`src/rtl/mem_wb_stage_pkg.sv`:
```
// mem_wb_stage_pkg: FSM state encodings and write-back source select shared by WB, control and forwarding logic.
package mem_wb_stage_pkg;

    typedef enum logic {
        ST_RUN    = 1'b0,
        ST_HALTED = 1'b1
    } state_e;

    typedef enum logic [1:0] {
        WB_SRC_ALU  = 2'd0,
        WB_SRC_MEM  = 2'd1,
        WB_SRC_LINK = 2'd2
    } wb_src_e;

    // Link beats load beats ALU.
    function automatic wb_src_e wb_src_sel(input logic link, input logic mem_to_reg);
        return link ? WB_SRC_LINK : (mem_to_reg ? WB_SRC_MEM : WB_SRC_ALU);
    endfunction

endpackage

```
`src/rtl/mem_wb_stage_wb_mux.sv`:
```
// wb_mux: combinational 3-way write-back source select.
module wb_mux
    import mem_wb_stage_pkg::*;
#(
    parameter int NB_WIDTH = 32
) (
    input  wb_src_e             i_sel,
    input  logic [NB_WIDTH-1:0] i_alu_data,
    input  logic [NB_WIDTH-1:0] i_mem_data,
    input  logic [NB_WIDTH-1:0] i_link_data,
    output logic [NB_WIDTH-1:0] o_data
);

    always_comb begin
        o_data = (i_sel == WB_SRC_LINK) ? i_link_data :
                 (i_sel == WB_SRC_MEM)  ? i_mem_data  : i_alu_data;
    end

endmodule

```
`src/rtl/mem_wb_stage.sv`:
```
// mem_wb_stage: MEM/WB pipeline register, write-back select, HALT FSM and retired-instruction counter.
// Optional macro RETIRE_COUNTER_EN enables the retired-instruction counter (tied to 0 otherwise).
module mem_wb_stage
    import mem_wb_stage_pkg::*;
#(
    parameter int NB_WIDTH = 32,
    parameter int NB_REG   = 5,
    parameter int NB_CNT   = 32
) (
    input  logic                i_clk,
    input  logic                i_reset,
    input  logic                i_valid,
    input  logic                i_reg_write,
    input  logic                i_mem_to_reg,
    input  logic                i_link,
    input  logic                i_halt,
    input  logic [NB_WIDTH-1:0] i_alu_result,
    input  logic [NB_WIDTH-1:0] i_return_addr,
    input  logic [NB_REG-1:0]   i_rd_addr,
    input  logic [NB_WIDTH-1:0] i_mem_read_data,
    input  logic                i_stall,
    input  logic                i_flush,
    input  logic                i_dunit_clear,
    output logic                o_wb_we,
    output logic [NB_REG-1:0]   o_wb_addr,
    output logic [NB_WIDTH-1:0] o_wb_data,
    output logic                o_fwd_valid,
    output logic [NB_REG-1:0]   o_fwd_addr,
    output logic [NB_WIDTH-1:0] o_fwd_data,
    output logic                o_halted,
    output logic [NB_CNT-1:0]   o_retired_count
);

    logic                valid_q;
    logic                reg_write_q;
    logic                mem_to_reg_q;
    logic                link_q;
    logic                halt_q;
    logic [NB_WIDTH-1:0] alu_q;
    logic [NB_WIDTH-1:0] ret_q;
    logic [NB_REG-1:0]   rd_q;
    logic                hold_vld;
    logic [NB_WIDTH-1:0] hold_data;
    logic [NB_WIDTH-1:0] load_data;
    logic [NB_WIDTH-1:0] wb_data;
    state_e              state;
    state_e              state_nxt;

    always_ff @(posedge i_clk) begin
        if (i_reset) begin
            valid_q      <= 1'b0;
            reg_write_q  <= 1'b0;
            mem_to_reg_q <= 1'b0;
            link_q       <= 1'b0;
            halt_q       <= 1'b0;
            alu_q        <= '0;
            ret_q        <= '0;
            rd_q         <= '0;
        end else if (i_flush) begin
            valid_q      <= 1'b0;
        end else if (!i_stall) begin
            valid_q      <= i_valid;
            reg_write_q  <= i_reg_write;
            mem_to_reg_q <= i_mem_to_reg;
            link_q       <= i_link;
            halt_q       <= i_halt;
            alu_q        <= i_alu_result;
            ret_q        <= i_return_addr;
            rd_q         <= i_rd_addr;
        end
    end

    // MEM keeps advancing during a stall, so its load data is snapshotted on the first stalled edge.
    always_ff @(posedge i_clk) begin
        if (i_reset) begin
            hold_vld  <= 1'b0;
            hold_data <= '0;
        end else if (!i_stall) begin
            hold_vld  <= 1'b0;
        end else if (!hold_vld) begin
            hold_vld  <= 1'b1;
            hold_data <= i_mem_read_data;
        end
    end

    assign load_data = hold_vld ? hold_data : i_mem_read_data;

    wb_mux #(.NB_WIDTH(NB_WIDTH)) u_wb_mux (
        .i_sel       (wb_src_sel(link_q, mem_to_reg_q)),
        .i_alu_data  (alu_q),
        .i_mem_data  (load_data),
        .i_link_data (ret_q),
        .o_data      (wb_data)
    );

    always_ff @(posedge i_clk) begin
        if (i_reset) state <= ST_RUN;
        else         state <= state_nxt;
    end

    always_comb begin
        state_nxt = state;
        state_nxt = (state == ST_RUN) ? ((valid_q && halt_q) ? ST_HALTED : ST_RUN) :
                                        (i_dunit_clear ? ST_RUN : ST_HALTED);
    end

`ifdef RETIRE_COUNTER_EN
    logic [NB_CNT-1:0] cnt_q;

    always_ff @(posedge i_clk) begin
        if (i_reset || i_dunit_clear)                        cnt_q <= '0;
        else if (valid_q && state == ST_RUN && !i_stall)     cnt_q <= cnt_q + 1'b1;
    end

    assign o_retired_count = cnt_q;
`else
    assign o_retired_count = '0;
`endif

    assign o_wb_we     = valid_q && reg_write_q && (rd_q != '0) && (state == ST_RUN);
    assign o_wb_addr   = rd_q;
    assign o_wb_data   = wb_data;
    assign o_fwd_valid = o_wb_we;
    assign o_fwd_addr  = rd_q;
    assign o_fwd_data  = wb_data;
    assign o_halted    = (state == ST_HALTED);

endmodule

```
`config.mk`:
```
export PLATFORM = asap7
export DESIGN_NAME = mem_wb_stage
export DESIGN_NICKNAME = d
export VERILOG_FILES = /design/src/rtl/mem_wb_stage_pkg.sv /design/src/rtl/mem_wb_stage_wb_mux.sv /design/src/rtl/mem_wb_stage.sv
export SDC_FILE = /design/constraint.sdc
export NUM_CORES = 1
export LEC_CHECK = 0
export BUFFER_PORTS_ARGS = -buffer_cell BUFx2_ASAP7_75t_R
export CORE_ASPECT_RATIO = 0.9
export CORE_MARGIN = 2.5
export CORE_UTILIZATION = 56
export CORNER = TC
export DETAILED_ROUTE_END_ITERATION = 8
export GPL_ROUTABILITY_DRIVEN = 0
export HOLD_SLACK_MARGIN = 2.0
export PLACE_DENSITY = 0.94
export SYNTH_ARGS = -nofsm -noshare
export SYNTH_HDL_FRONTEND = slang
export SYNTH_SLANG_ARGS = --single-unit
```
`constraint.sdc`:
```
# times in ps, capacitances in fF
create_clock -name i_clk -period 310 [get_ports i_clk]
set_clock_uncertainty 15 [all_clocks]
set_input_delay 15.5 -clock i_clk [delete_from_list [all_inputs] [get_ports i_clk]]
set_output_delay 15.5 -clock i_clk [all_outputs]
set_load 2 [all_outputs]
```
==> flow_summary.json, run 1 <==
{
  "period_minus_slack_ps": 312,
  "worst_setup_path_end_kind": "output pin",
  "layout_common_cells": "BUFx2, DFFHQNx1, NAND2x1, OA211x2, AOI21x1",
  "route.m3.wl_um": 1420,
  "core.rowCount": 41,
  "yosysUniqueCellTypes": 23,
  "timing_hold_violations_final": 0,
  "synth_area_um2": 79.2,
  "p_leak_nw": 97.7,
  "clk_pin_slew_ps": 34,
  "cts_root_buffer": "BUFx4",
  "max_stage_delay_ps": 73,
  "p_seq_frac": 0.432,
  "seq_area_frac_synth": 0.397,
  "io_pins": 220,
  "violations": "setup timing",
  "finalSetupViolations": 7,
  "cts.htree.levels": 3,
  "setup_ws_ps": -2.21,
  "multi_input_area_um2": 37.7,
  "antenna_cells": 0,
  "outcome": "finished with violations",
  "cp_top_family": "flip-flops",
  "final_common_cell": "BUFx2",
  "finalCritPeriodShare": 1.01,
  "syn_inst": 591,
  "synth_warnings": 1,
  "hold_path.class": "input port to flip-flop",
  "area_growth_pct": 45.2,
  "cts_buffer_depth": 2,
  "critPathMaxFanout": 32,
  "grt_pass1_wl_um": 3550,
  "syn_area_per_cell_um2": 0.134,
  "vias_per_cell": 7.19,
  "worstPathRequired_ps": 280,
  "hpwlAfterDp_um": 1690,
  "seq_area_um2": 31.5,
  "crit_buf_inv": 2,
  "rsz0062_at_grt": "yes",
  "powerDensity_nw_per_um2": 9310,
  "grt_max_degree": 75,
  "drt-initial-drc-count": 247,
  "drc": 0,
  "start_kind": "flip-flop",
  "cp.arrival_ps": 282,
  "p_comb_frac": 0.338,
  "cp_cell_sequence": "BUFx10, NAND2x1, OA21x2, AOI21x1, BUFx2",
  "ant_nets": 0,
  "rrSetupSlack_ps": 70,
  "cts_made_buffers": 9,
  "cap_violations": 0,
  "p_switching_mw": 0.338,
  "port_buffers": 187,
  "r2r_cells": 6,
  "grt_overflow_total": 0,
  "p_int_mw": 0.733,
  "critical_path_depth": 5,
  "dieWidth_um": 17.5,
  "route.m4.wl_um": 421,
  "core_um2": 138,
  "nets": 1147,
  "cts_tree": "built",
  "ys_seq_elements": 108,
  "initial_utilization": 0.574,
  "drive_above_1_share": 0.644,
  "fmax_mhz": 3200,
  "worstMarginPinSlew_ps": 233,
  "m2Wirelength_um": 886,
  "grt_pass1_vias": 6332,
  "routed_wl_um": 2960,
  "cp_slowest_cell": "DFFHQNx2",
  "post-route-util": 0.833,
  "slew_viol_final": 0,
  "die-height_um": 16.3,
  "insertion_delay_ps": 66,
  "whs_ps": 0.234,
  "fillers": 474,
  "switching_share": 0.316,
  "vias": 8076,
  "cts.sinks": 108,
  "grt.total_usage": 0.0984,
  "wl_per_cell_um": 2.64,
  "critical_path_class": "flip-flop to output pin",
  "finalSetupTns_ps": -10.6,
  "drt_pass1_iterations": 4,
  "clkPwrFrac": 0.229,
  "dieArea_um2": 286,
  "max-slew-margin-rel": 0.271,
  "irDropWorstVdd_uv": 4100,
  "hold_depth": 6
}
cells in the mapped netlist:
master	number	area, µm²
BUFx6f	12	1.75
OR2x2	1	0.0875
BUFx4f	1	0.117
TIELOx1	1	0.0437
AOI21x1	53	6.18
OR4x1	1	0.102
NOR2x1	2	0.175
OA21x2	32	3.27
BUFx2	103	7.51
OR3x1	1	0.0875
DFFHQNx1	108	31.5
AO21x1	32	2.80
AO22x1	20	2.62
AOI221x1	12	2.45
OR2x6	1	0.175
INVx1	10	0.437
BUFx12f	1	0.262
AND5x1	1	0.117
AND3x1	12	1.05
NAND2x1	106	9.27
BUFx3	5	0.437
OA211x2	74	8.63
AND2x2	2	0.175
area by class of cell:
cell class | count | share of cell area
Clock buffer | 14 | 0.0147
Clock inverter | 2 | 0.00152
Inverter | 10 | 0.00406
Multi-Input combinational cell | 350 | 0.328
Sequential cell | 108 | 0.274
Tap cell | 82 | 0.0208
Tie cell | 32 | 0.0122
Timing Repair Buffer | 525 | 0.345
sequential cells by signal, summed over array words and instances, names as in the netlist:
signal,count
o_fwd_addr,5
halt_q,1
hold_data,32
alu_q,32
hold_vld,1
reg_write_q,1
ret_q,32
o_halted,1
valid_q,1
link_q,1
mem_to_reg_q,1
per-stage QoR:
stage	total power, mW	area [µm²]	instances	worst slack (ps)
3_5_place_dp	0.736	87.9	782	58.5
2_1_floorplan	0.679	80.6	622	64.0
5_1_grt	1.09	115	1123	-10.6
3_3_place_gp	0.732	87.9	782	62.7
6_report	1.07	115	1123	-2.21
4_1_cts	0.994	102	958	-5.26
final timing paths:
check / from / endpoint
min: i_mem_read_data[23] / hold_data[23]
min reg2reg: hold_data[25] / hold_data[25]
max reg2reg: hold_vld / hold_data[1]
max: hold_vld / o_fwd_data[5]
power by group through the flow:
stage	Sequential (mW)	Clock, mW	Combinational (mW)
final	0.463	0.246	0.362
after global routing	0.464	0.255	0.373
after CTS	0.460	0.238	0.296
after detailed placement	0.477	0	0.259
after global placement	0.476	0	0.255
after floorplan	0.474	0	0.205
cell families after synthesis:
kind of cell | after synthesis | share of synthesized area
AOI/OAI and AO/OA | 223 | 0.328
buffers and inverters | 132 | 0.133
and+or+nand+nor | 127 | 0.142
DFF | 108 | 0.397
other | 1 | 0.000552
per-layer routing:
metal  vias to the layer above  global-route usage  part of all wire
M7                           -                   0                 0
M6                           0                   0                 0
M5                           2              0.0540             0.077
M4                         174              0.0502              0.14
M3                         871               0.184              0.48
M2                        4169               0.197              0.30
M1                        2860                   -                 -
worst reg2reg max path, stage delays in order (launching register included):
cell	delay [ps]
DFFHQNx2	73
BUFx10	39
NAND2x1	31
OA21x2	27
BUFx2	21
AOI21x1	10
BUFx2	23
repair_timing:
| action | in CTS | in global routing |
|---|---|---|
| hold buffers | 160 | 163 |
| setup buffers | 0 | 1 |
| endpoints found under the hold margin | 108 | 56 |
| resized for setup | 9 | 55 |
| pin swaps | 0 | 11 |
| cloned | 0 | 2 |
| setup endpoints to repair | 64 | 64 |
No activity file was read; power rests on OpenSTA's default activity.
==> run 2: changes to the inputs <==
--- a/config.mk
+++ b/config.mk
@@ -13,6 +13,7 @@
 export DETAILED_ROUTE_END_ITERATION = 8
 export GPL_ROUTABILITY_DRIVEN = 0
 export HOLD_SLACK_MARGIN = 2.0
+export MAX_ROUTING_LAYER = M5
 export PLACE_DENSITY = 0.94
 export SYNTH_ARGS = -nofsm -noshare
 export SYNTH_HDL_FRONTEND = slang
==> run 2 against run 1 <==
- combinational power about the same
- non-clock buffer count decreased by 7
- largest cell class unchanged
- critical path depth unchanged
- global-route usage increased by 3.1 points
- clock power decreased by 13%
- setup slack got worse by 5.2 ps
- design area decreased by 0.66%
- register-to-register slack about the same
- count of clock-buffer cells in the layout increased by 1
- critical endpoint is now o_fwd_data[22]
- the flow still finishes with violations (setup timing)
- fmax decreased by 1.6%
- largest power group unchanged
==> flow_summary.json, run 2 (synthesized netlist as in run 1, its figures left out) <==
{
  "outcome": "finished with violations",
  "violations": "setup timing",
  "core.rowCount": 41,
  "die-height_um": 16.3,
  "critPathMaxFanout": 32,
  "max-slew-margin-rel": 0.309,
  "vias": 7865,
  "cp_slowest_cell": "DFFHQNx2",
  "irDropWorstVdd_uv": 3860,
  "powerDensity_nw_per_um2": 9060,
  "wl_per_cell_um": 2.57,
  "grt.total_usage": 0.129,
  "slew_viol_final": 0,
  "worstPathRequired_ps": 280,
  "cts_root_buffer": "BUFx4",
  "cap_violations": 0,
  "hold_path.class": "input port to flip-flop",
  "cp_cell_sequence": "BUFx12f, NAND2x1, OA21x2, AOI221x1, BUFx3",
  "period_minus_slack_ps": 317,
  "insertion_delay_ps": 68,
  "grt_pass1_wl_um": 3570,
  "p_leak_nw": 97.1,
  "post-route-util": 0.828,
  "start_kind": "flip-flop",
  "finalCritPeriodShare": 1.02,
  "cts_tree": "built",
  "drt-initial-drc-count": 262,
  "final_common_cell": "BUFx2",
  "top_regs": "alu_q (32), hold_data (32), ret_q (32)",
  "initial_utilization": 0.574,
  "dp.cells": 783,
  "vias_per_cell": 7.05,
  "cts.htree.levels": 3,
  "place_ws_ps": 55.7,
  "critical_path_class": "flip-flop to output pin",
  "grt_pass1_vias": 6360,
  "antenna_cells": 0,
  "max_stage_delay_ps": 74,
  "nets": 1140,
  "grt_overflow_total": 0,
  "area_growth_pct": 44.2,
  "finalSetupTns_ps": -26.8,
  "fmax_mhz": 3150,
  "routed_wl_um": 2870,
  "drc": 0,
  "drt_pass1_iterations": 4,
  "cts_buffer_depth": 2,
  "cts_made_buffers": 9,
  "cp.arrival_ps": 287,
  "hpwlAfterDp_um": 1680,
  "whs_ps": 2.81,
  "worstMarginPinSlew_ps": 221,
  "grt_max_degree": 75,
  "io_pins": 220,
  "cts.sinks": 108,
  "port_buffers": 187,
  "setup_ws_ps": -7.39,
  "layout_common_cells": "BUFx2, DFFHQNx1, NAND2x1, OA211x2, AOI21x1",
  "final_cells": 1116,
  "core_um2": 138,
  "timing_hold_violations_final": 0,
  "dieArea_um2": 286,
  "clk_pin_slew_ps": 33,
  "worst_setup_path_end_kind": "output pin",
  "drive_above_1_share": 0.637,
  "finalSetupViolations": 9,
  "dieWidth_um": 17.5,
  "ant_nets": 0,
  "rsz0062_at_grt": "yes"
}
run 2: timing repair:
action | CTS | global route
pin swaps | 0 | 10
cloned | 0 | 2
hold endpoints to repair | 108 | 55
hold buffers | 163 | 151
setup buffers | 0 | 1
setup endpoints to repair | 64 | 64
resized for setup | 13 | 67
run 2: worst paths after layout:
kind,start,end,slack [ps],cells past startpoint
max reg2reg,hold_vld,hold_data[2],71,6
min,i_mem_read_data[24],hold_data[24],3,6
max,hold_vld,o_fwd_data[22],-7,5
min reg2reg,hold_data[30],hold_data[30],50,2
run 2: per-stage QoR:
step           cell area [µm²]  total power, mW
6_report                   114             1.04
5_1_grt                    114             1.06
4_1_cts                    102            0.965
3_5_place_dp              88.1            0.736
3_3_place_gp              88.1            0.732
2_1_floorplan             80.6            0.679
run 2: worst max-delay path, delay by kind of cell, from the launching register on:
| kind | cells | cell delay [ps] |
|---|---|---|
| DFF | 1 | 74 |
| AOI/OAI and AO/OA | 2 | 54 |
| and+or+nand+nor | 1 | 22 |
| buffers and inverters | 2 | 62 |
run 2: routing by layer:
layer	vias to the layer above	track usage	wire [µm]
M5	0	0.0542	227
M1	2846	-	-
M7	-	-	0
M3	812	0.188	1360
M6	0	-	0
M4	179	0.0480	434
M2	4028	0.198	850
run 2: where the power goes:
| part | switching, mW | internal, mW | leakage (nW) |
|---|---|---|---|
| combinational | 0.171 | 0.189 | 71.0 |
| sequential | 0.0215 | 0.441 | 24.4 |
| clock | 0.134 | 0.0784 | 1.70 |
| total | 0.327 | 0.709 | 97.1 |
run 2: final cells by class:
cell class / instances / area [µm²]
Tap cell: 82 / 2.39
Multi-Input combinational cell: 350 / 37.5
Inverter: 10 / 0.467
Sequential cell: 108 / 31.5
Fill cell: 474 / 23.8
Timing Repair Buffer: 518 / 39.5
Clock inverter: 1 / 0.0729
Tie cell: 32 / 1.40
Clock buffer: 15 / 1.44
==> run 3: changes to the inputs <==
--- a/config.mk
+++ b/config.mk
@@ -8,13 +8,13 @@
 export BUFFER_PORTS_ARGS = -buffer_cell BUFx2_ASAP7_75t_R
 export CORE_ASPECT_RATIO = 0.9
 export CORE_MARGIN = 2.5
-export CORE_UTILIZATION = 56
+export CORE_UTILIZATION = 52
 export CORNER = TC
 export DETAILED_ROUTE_END_ITERATION = 8
 export GPL_ROUTABILITY_DRIVEN = 0
 export HOLD_SLACK_MARGIN = 2.0
 export MAX_ROUTING_LAYER = M5
-export PLACE_DENSITY = 0.94
+export PLACE_DENSITY = 0.89
 export SYNTH_ARGS = -nofsm -noshare
 export SYNTH_HDL_FRONTEND = slang
 export SYNTH_SLANG_ARGS = --single-unit
==> constraint.sdc (replaced) <==
# times in ps, capacitances in fF
create_clock -name i_clk -period 300 [get_ports i_clk]
set_clock_uncertainty 15 [all_clocks]
set_input_delay 15 -clock i_clk [delete_from_list [all_inputs] [get_ports i_clk]]
set_output_delay 15 -clock i_clk [all_outputs]
set_load 2 [all_outputs]
==> run 3 against run 2 <==
- the run still ends with setup timing unresolved
- count of clock-buffer cells in the layout rose by 1
- non-clock buffer count up 39
- power rose by 12%
- core utilization down 1.8 points
- sequential power up 3%
- first-iteration DRC count decreased by 7.3%
- via count is 2.2% higher
- design area grew 4.1%
- critical endpoint unchanged
==> flow_summary.json, run 3 (synthesized netlist as in run 1, its figures left out) <==
{
  "cp.arrival_ps": 283,
  "worstPathRequired_ps": 270,
  "finalSetupViolations": 38,
  "finalCritPeriodShare": 1.04,
  "grt_max_degree": 52,
  "insertion_delay_ps": 67,
  "dieWidth_um": 18.0,
  "drt_pass1_iterations": 4,
  "stdcell_area_um2": 119,
  "cap_violations": 0,
  "cp_cell_sequence": "BUFx6f, BUFx12f, NAND2x2, OA21x2, AOI221x1, BUFx3",
  "finalSetupTns_ps": -174,
  "layout_common_cells": "BUFx2, DFFHQNx1, NAND2x1, OA211x2, BUFx3",
  "slew_viol_final": 0,
  "drc": 0,
  "dieArea_um2": 301,
  "powerDensity_nw_per_um2": 9770,
  "violations": "setup timing",
  "critPathMaxFanout": 6,
  "cts_tree": "built",
  "p_leak_nw": 104,
  "area_growth_pct": 50.1,
  "period_minus_slack_ps": 313,
  "io_pins": 220,
  "hpwlAfterDp_um": 1710,
  "core_um2": 147,
  "grt_pass1_wl_um": 3630,
  "dp.cells": 788,
  "ant_nets": 0,
  "grt.total_usage": 0.125,
  "grt_overflow_total": 0,
  "core.rowCount": 42,
  "m2Wirelength_um": 883,
  "vias": 8037,
  "clk_pin_slew_ps": 31,
  "drive_above_1_share": 0.645,
  "setup_ws_ps": -12.6,
  "hold_depth": 4,
  "placed_area_um2": 88.5,
  "timing_hold_violations_final": 0,
  "port_buffers": 187,
  "grt_pass1_vias": 6455,
  "rsz0062_at_grt": "yes",
  "rr_endpoint": "hold_data[31]",
  "max-slew-margin-rel": 0.678,
  "start_kind": "flip-flop",
  "post-route-util": 0.809,
  "route.m4.wl_um": 416,
  "final_cells": 1157,
  "route.m3.wl_um": 1420,
  "hold_path.class": "input port to flip-flop",
  "fmax_mhz": 3200,
  "top_regs": "alu_q (32), hold_data (32), ret_q (32)",
  "wl_per_cell_um": 2.53,
  "outcome": "finished with violations",
  "worstMarginPinSlew_ps": 103,
  "die-height_um": 16.7,
  "cts_buffer_depth": 2,
  "power_mw": 1.16,
  "r2r_cells": 7,
  "irDropWorstVdd_uv": 4470,
  "drt-initial-drc-count": 243,
  "worst_setup_path_end_kind": "output pin",
  "initial_utilization": 0.539,
  "nets": 1179,
  "critical_path_class": "flip-flop to output pin",
  "cts.htree.levels": 3,
  "cts_root_buffer": "BUFx4",
  "max_stage_delay_ps": 64,
  "antenna_cells": 0,
  "min_from": "i_stall",
  "rr_startpoint": "hold_vld",
  "cp_slowest_cell": "DFFHQNx2",
  "vias_per_cell": 6.95,
  "cts.sinks": 108,
  "final_common_cell": "BUFx2",
  "min_to": "hold_data[17]",
  "rrSetupSlack_ps": 55,
  "routed_wl_um": 2930,
  "cts_made_buffers": 9
}
## run 3: cell types whose count changed in the layout (fill, tap and decap cells not counted), sizes merged
cell | before | now
INV | 11 | 10
BUF | 533 | 573
## run 3: what timing repair did
| action | 4_1_cts | 5_1_grt |
|---|---|---|
| hold endpoints to repair | 108 | 54 |
| setup buffers | 5 | 10 |
| cloned | 4 | 1 |
| hold buffers | 163 | 170 |
| gates resized for setup | 44 | 33 |
| setup endpoints to repair | 64 | 64 |
| pin swaps | 2 | 3 |
## run 3: how the worst max path moves through the flow
stage / startpoint / end / slack, ps / cells past startpoint
finish: hold_vld / o_fwd_data[22] / -13 / 6
CTS: hold_vld / o_wb_data[12] / -4 / 6
detailed placement: hold_vld / o_wb_data[25] / 46 / 5
floorplan: link_q / o_wb_data[30] / 54 / 5
global placement: hold_vld / o_wb_data[25] / 50 / 5
global route: hold_vld / o_wb_data[22] / -19 / 6
## run 3: area by class of cell
type	instances	area (µm²)
clock buffer	16	2.36
tap	84	2.45
multi-input combinational	350	37.6
timing repair buffer	557	43.2
sequential	108	31.5
fill	538	28.0
inverter	10	0.467
tie	32	1.40
## run 3: critical path: cells and delay by family (launching register included)
kind | cells | cell delay (ps)
AOI/OAI and AO/OA | 2 | 56
DFF | 1 | 64
and+or+nand+nor | 1 | 9
buffers and inverters | 3 | 82
## run 3: per-layer routing
| metal | global-route usage | part of all wire | up-vias |
|---|---|---|---|
| M3 | 0.187 | 0.48 | 767 |
| M4 | 0.0458 | 0.14 | 184 |
| M2 | 0.186 | 0.30 | 4162 |
| M1 | - | - | 2924 |
| M7 | - | 0 | - |
| M5 | 0.0498 | 0.072 | 0 |
| M6 | - | 0 | 0 |
## run 3: power by group
part	internal [mW]	leakage, nW	switching [mW]	total [mW]
logic	0.207	75.8	0.182	0.389
registers	0.456	24.4	0.0216	0.478
clock network	0.152	3.22	0.144	0.296
total	0.815	104	0.347	1.16
## run 3: metrics by stage
stage	worst slack, ps	hold WS (ps)
final	-12.6	5.14
after floorplan	54.5	14.3
after global routing	-18.6	3.43
after CTS	-3.76	-40.2
after detailed placement	46.3	31.8
after global placement	50.1	29.5
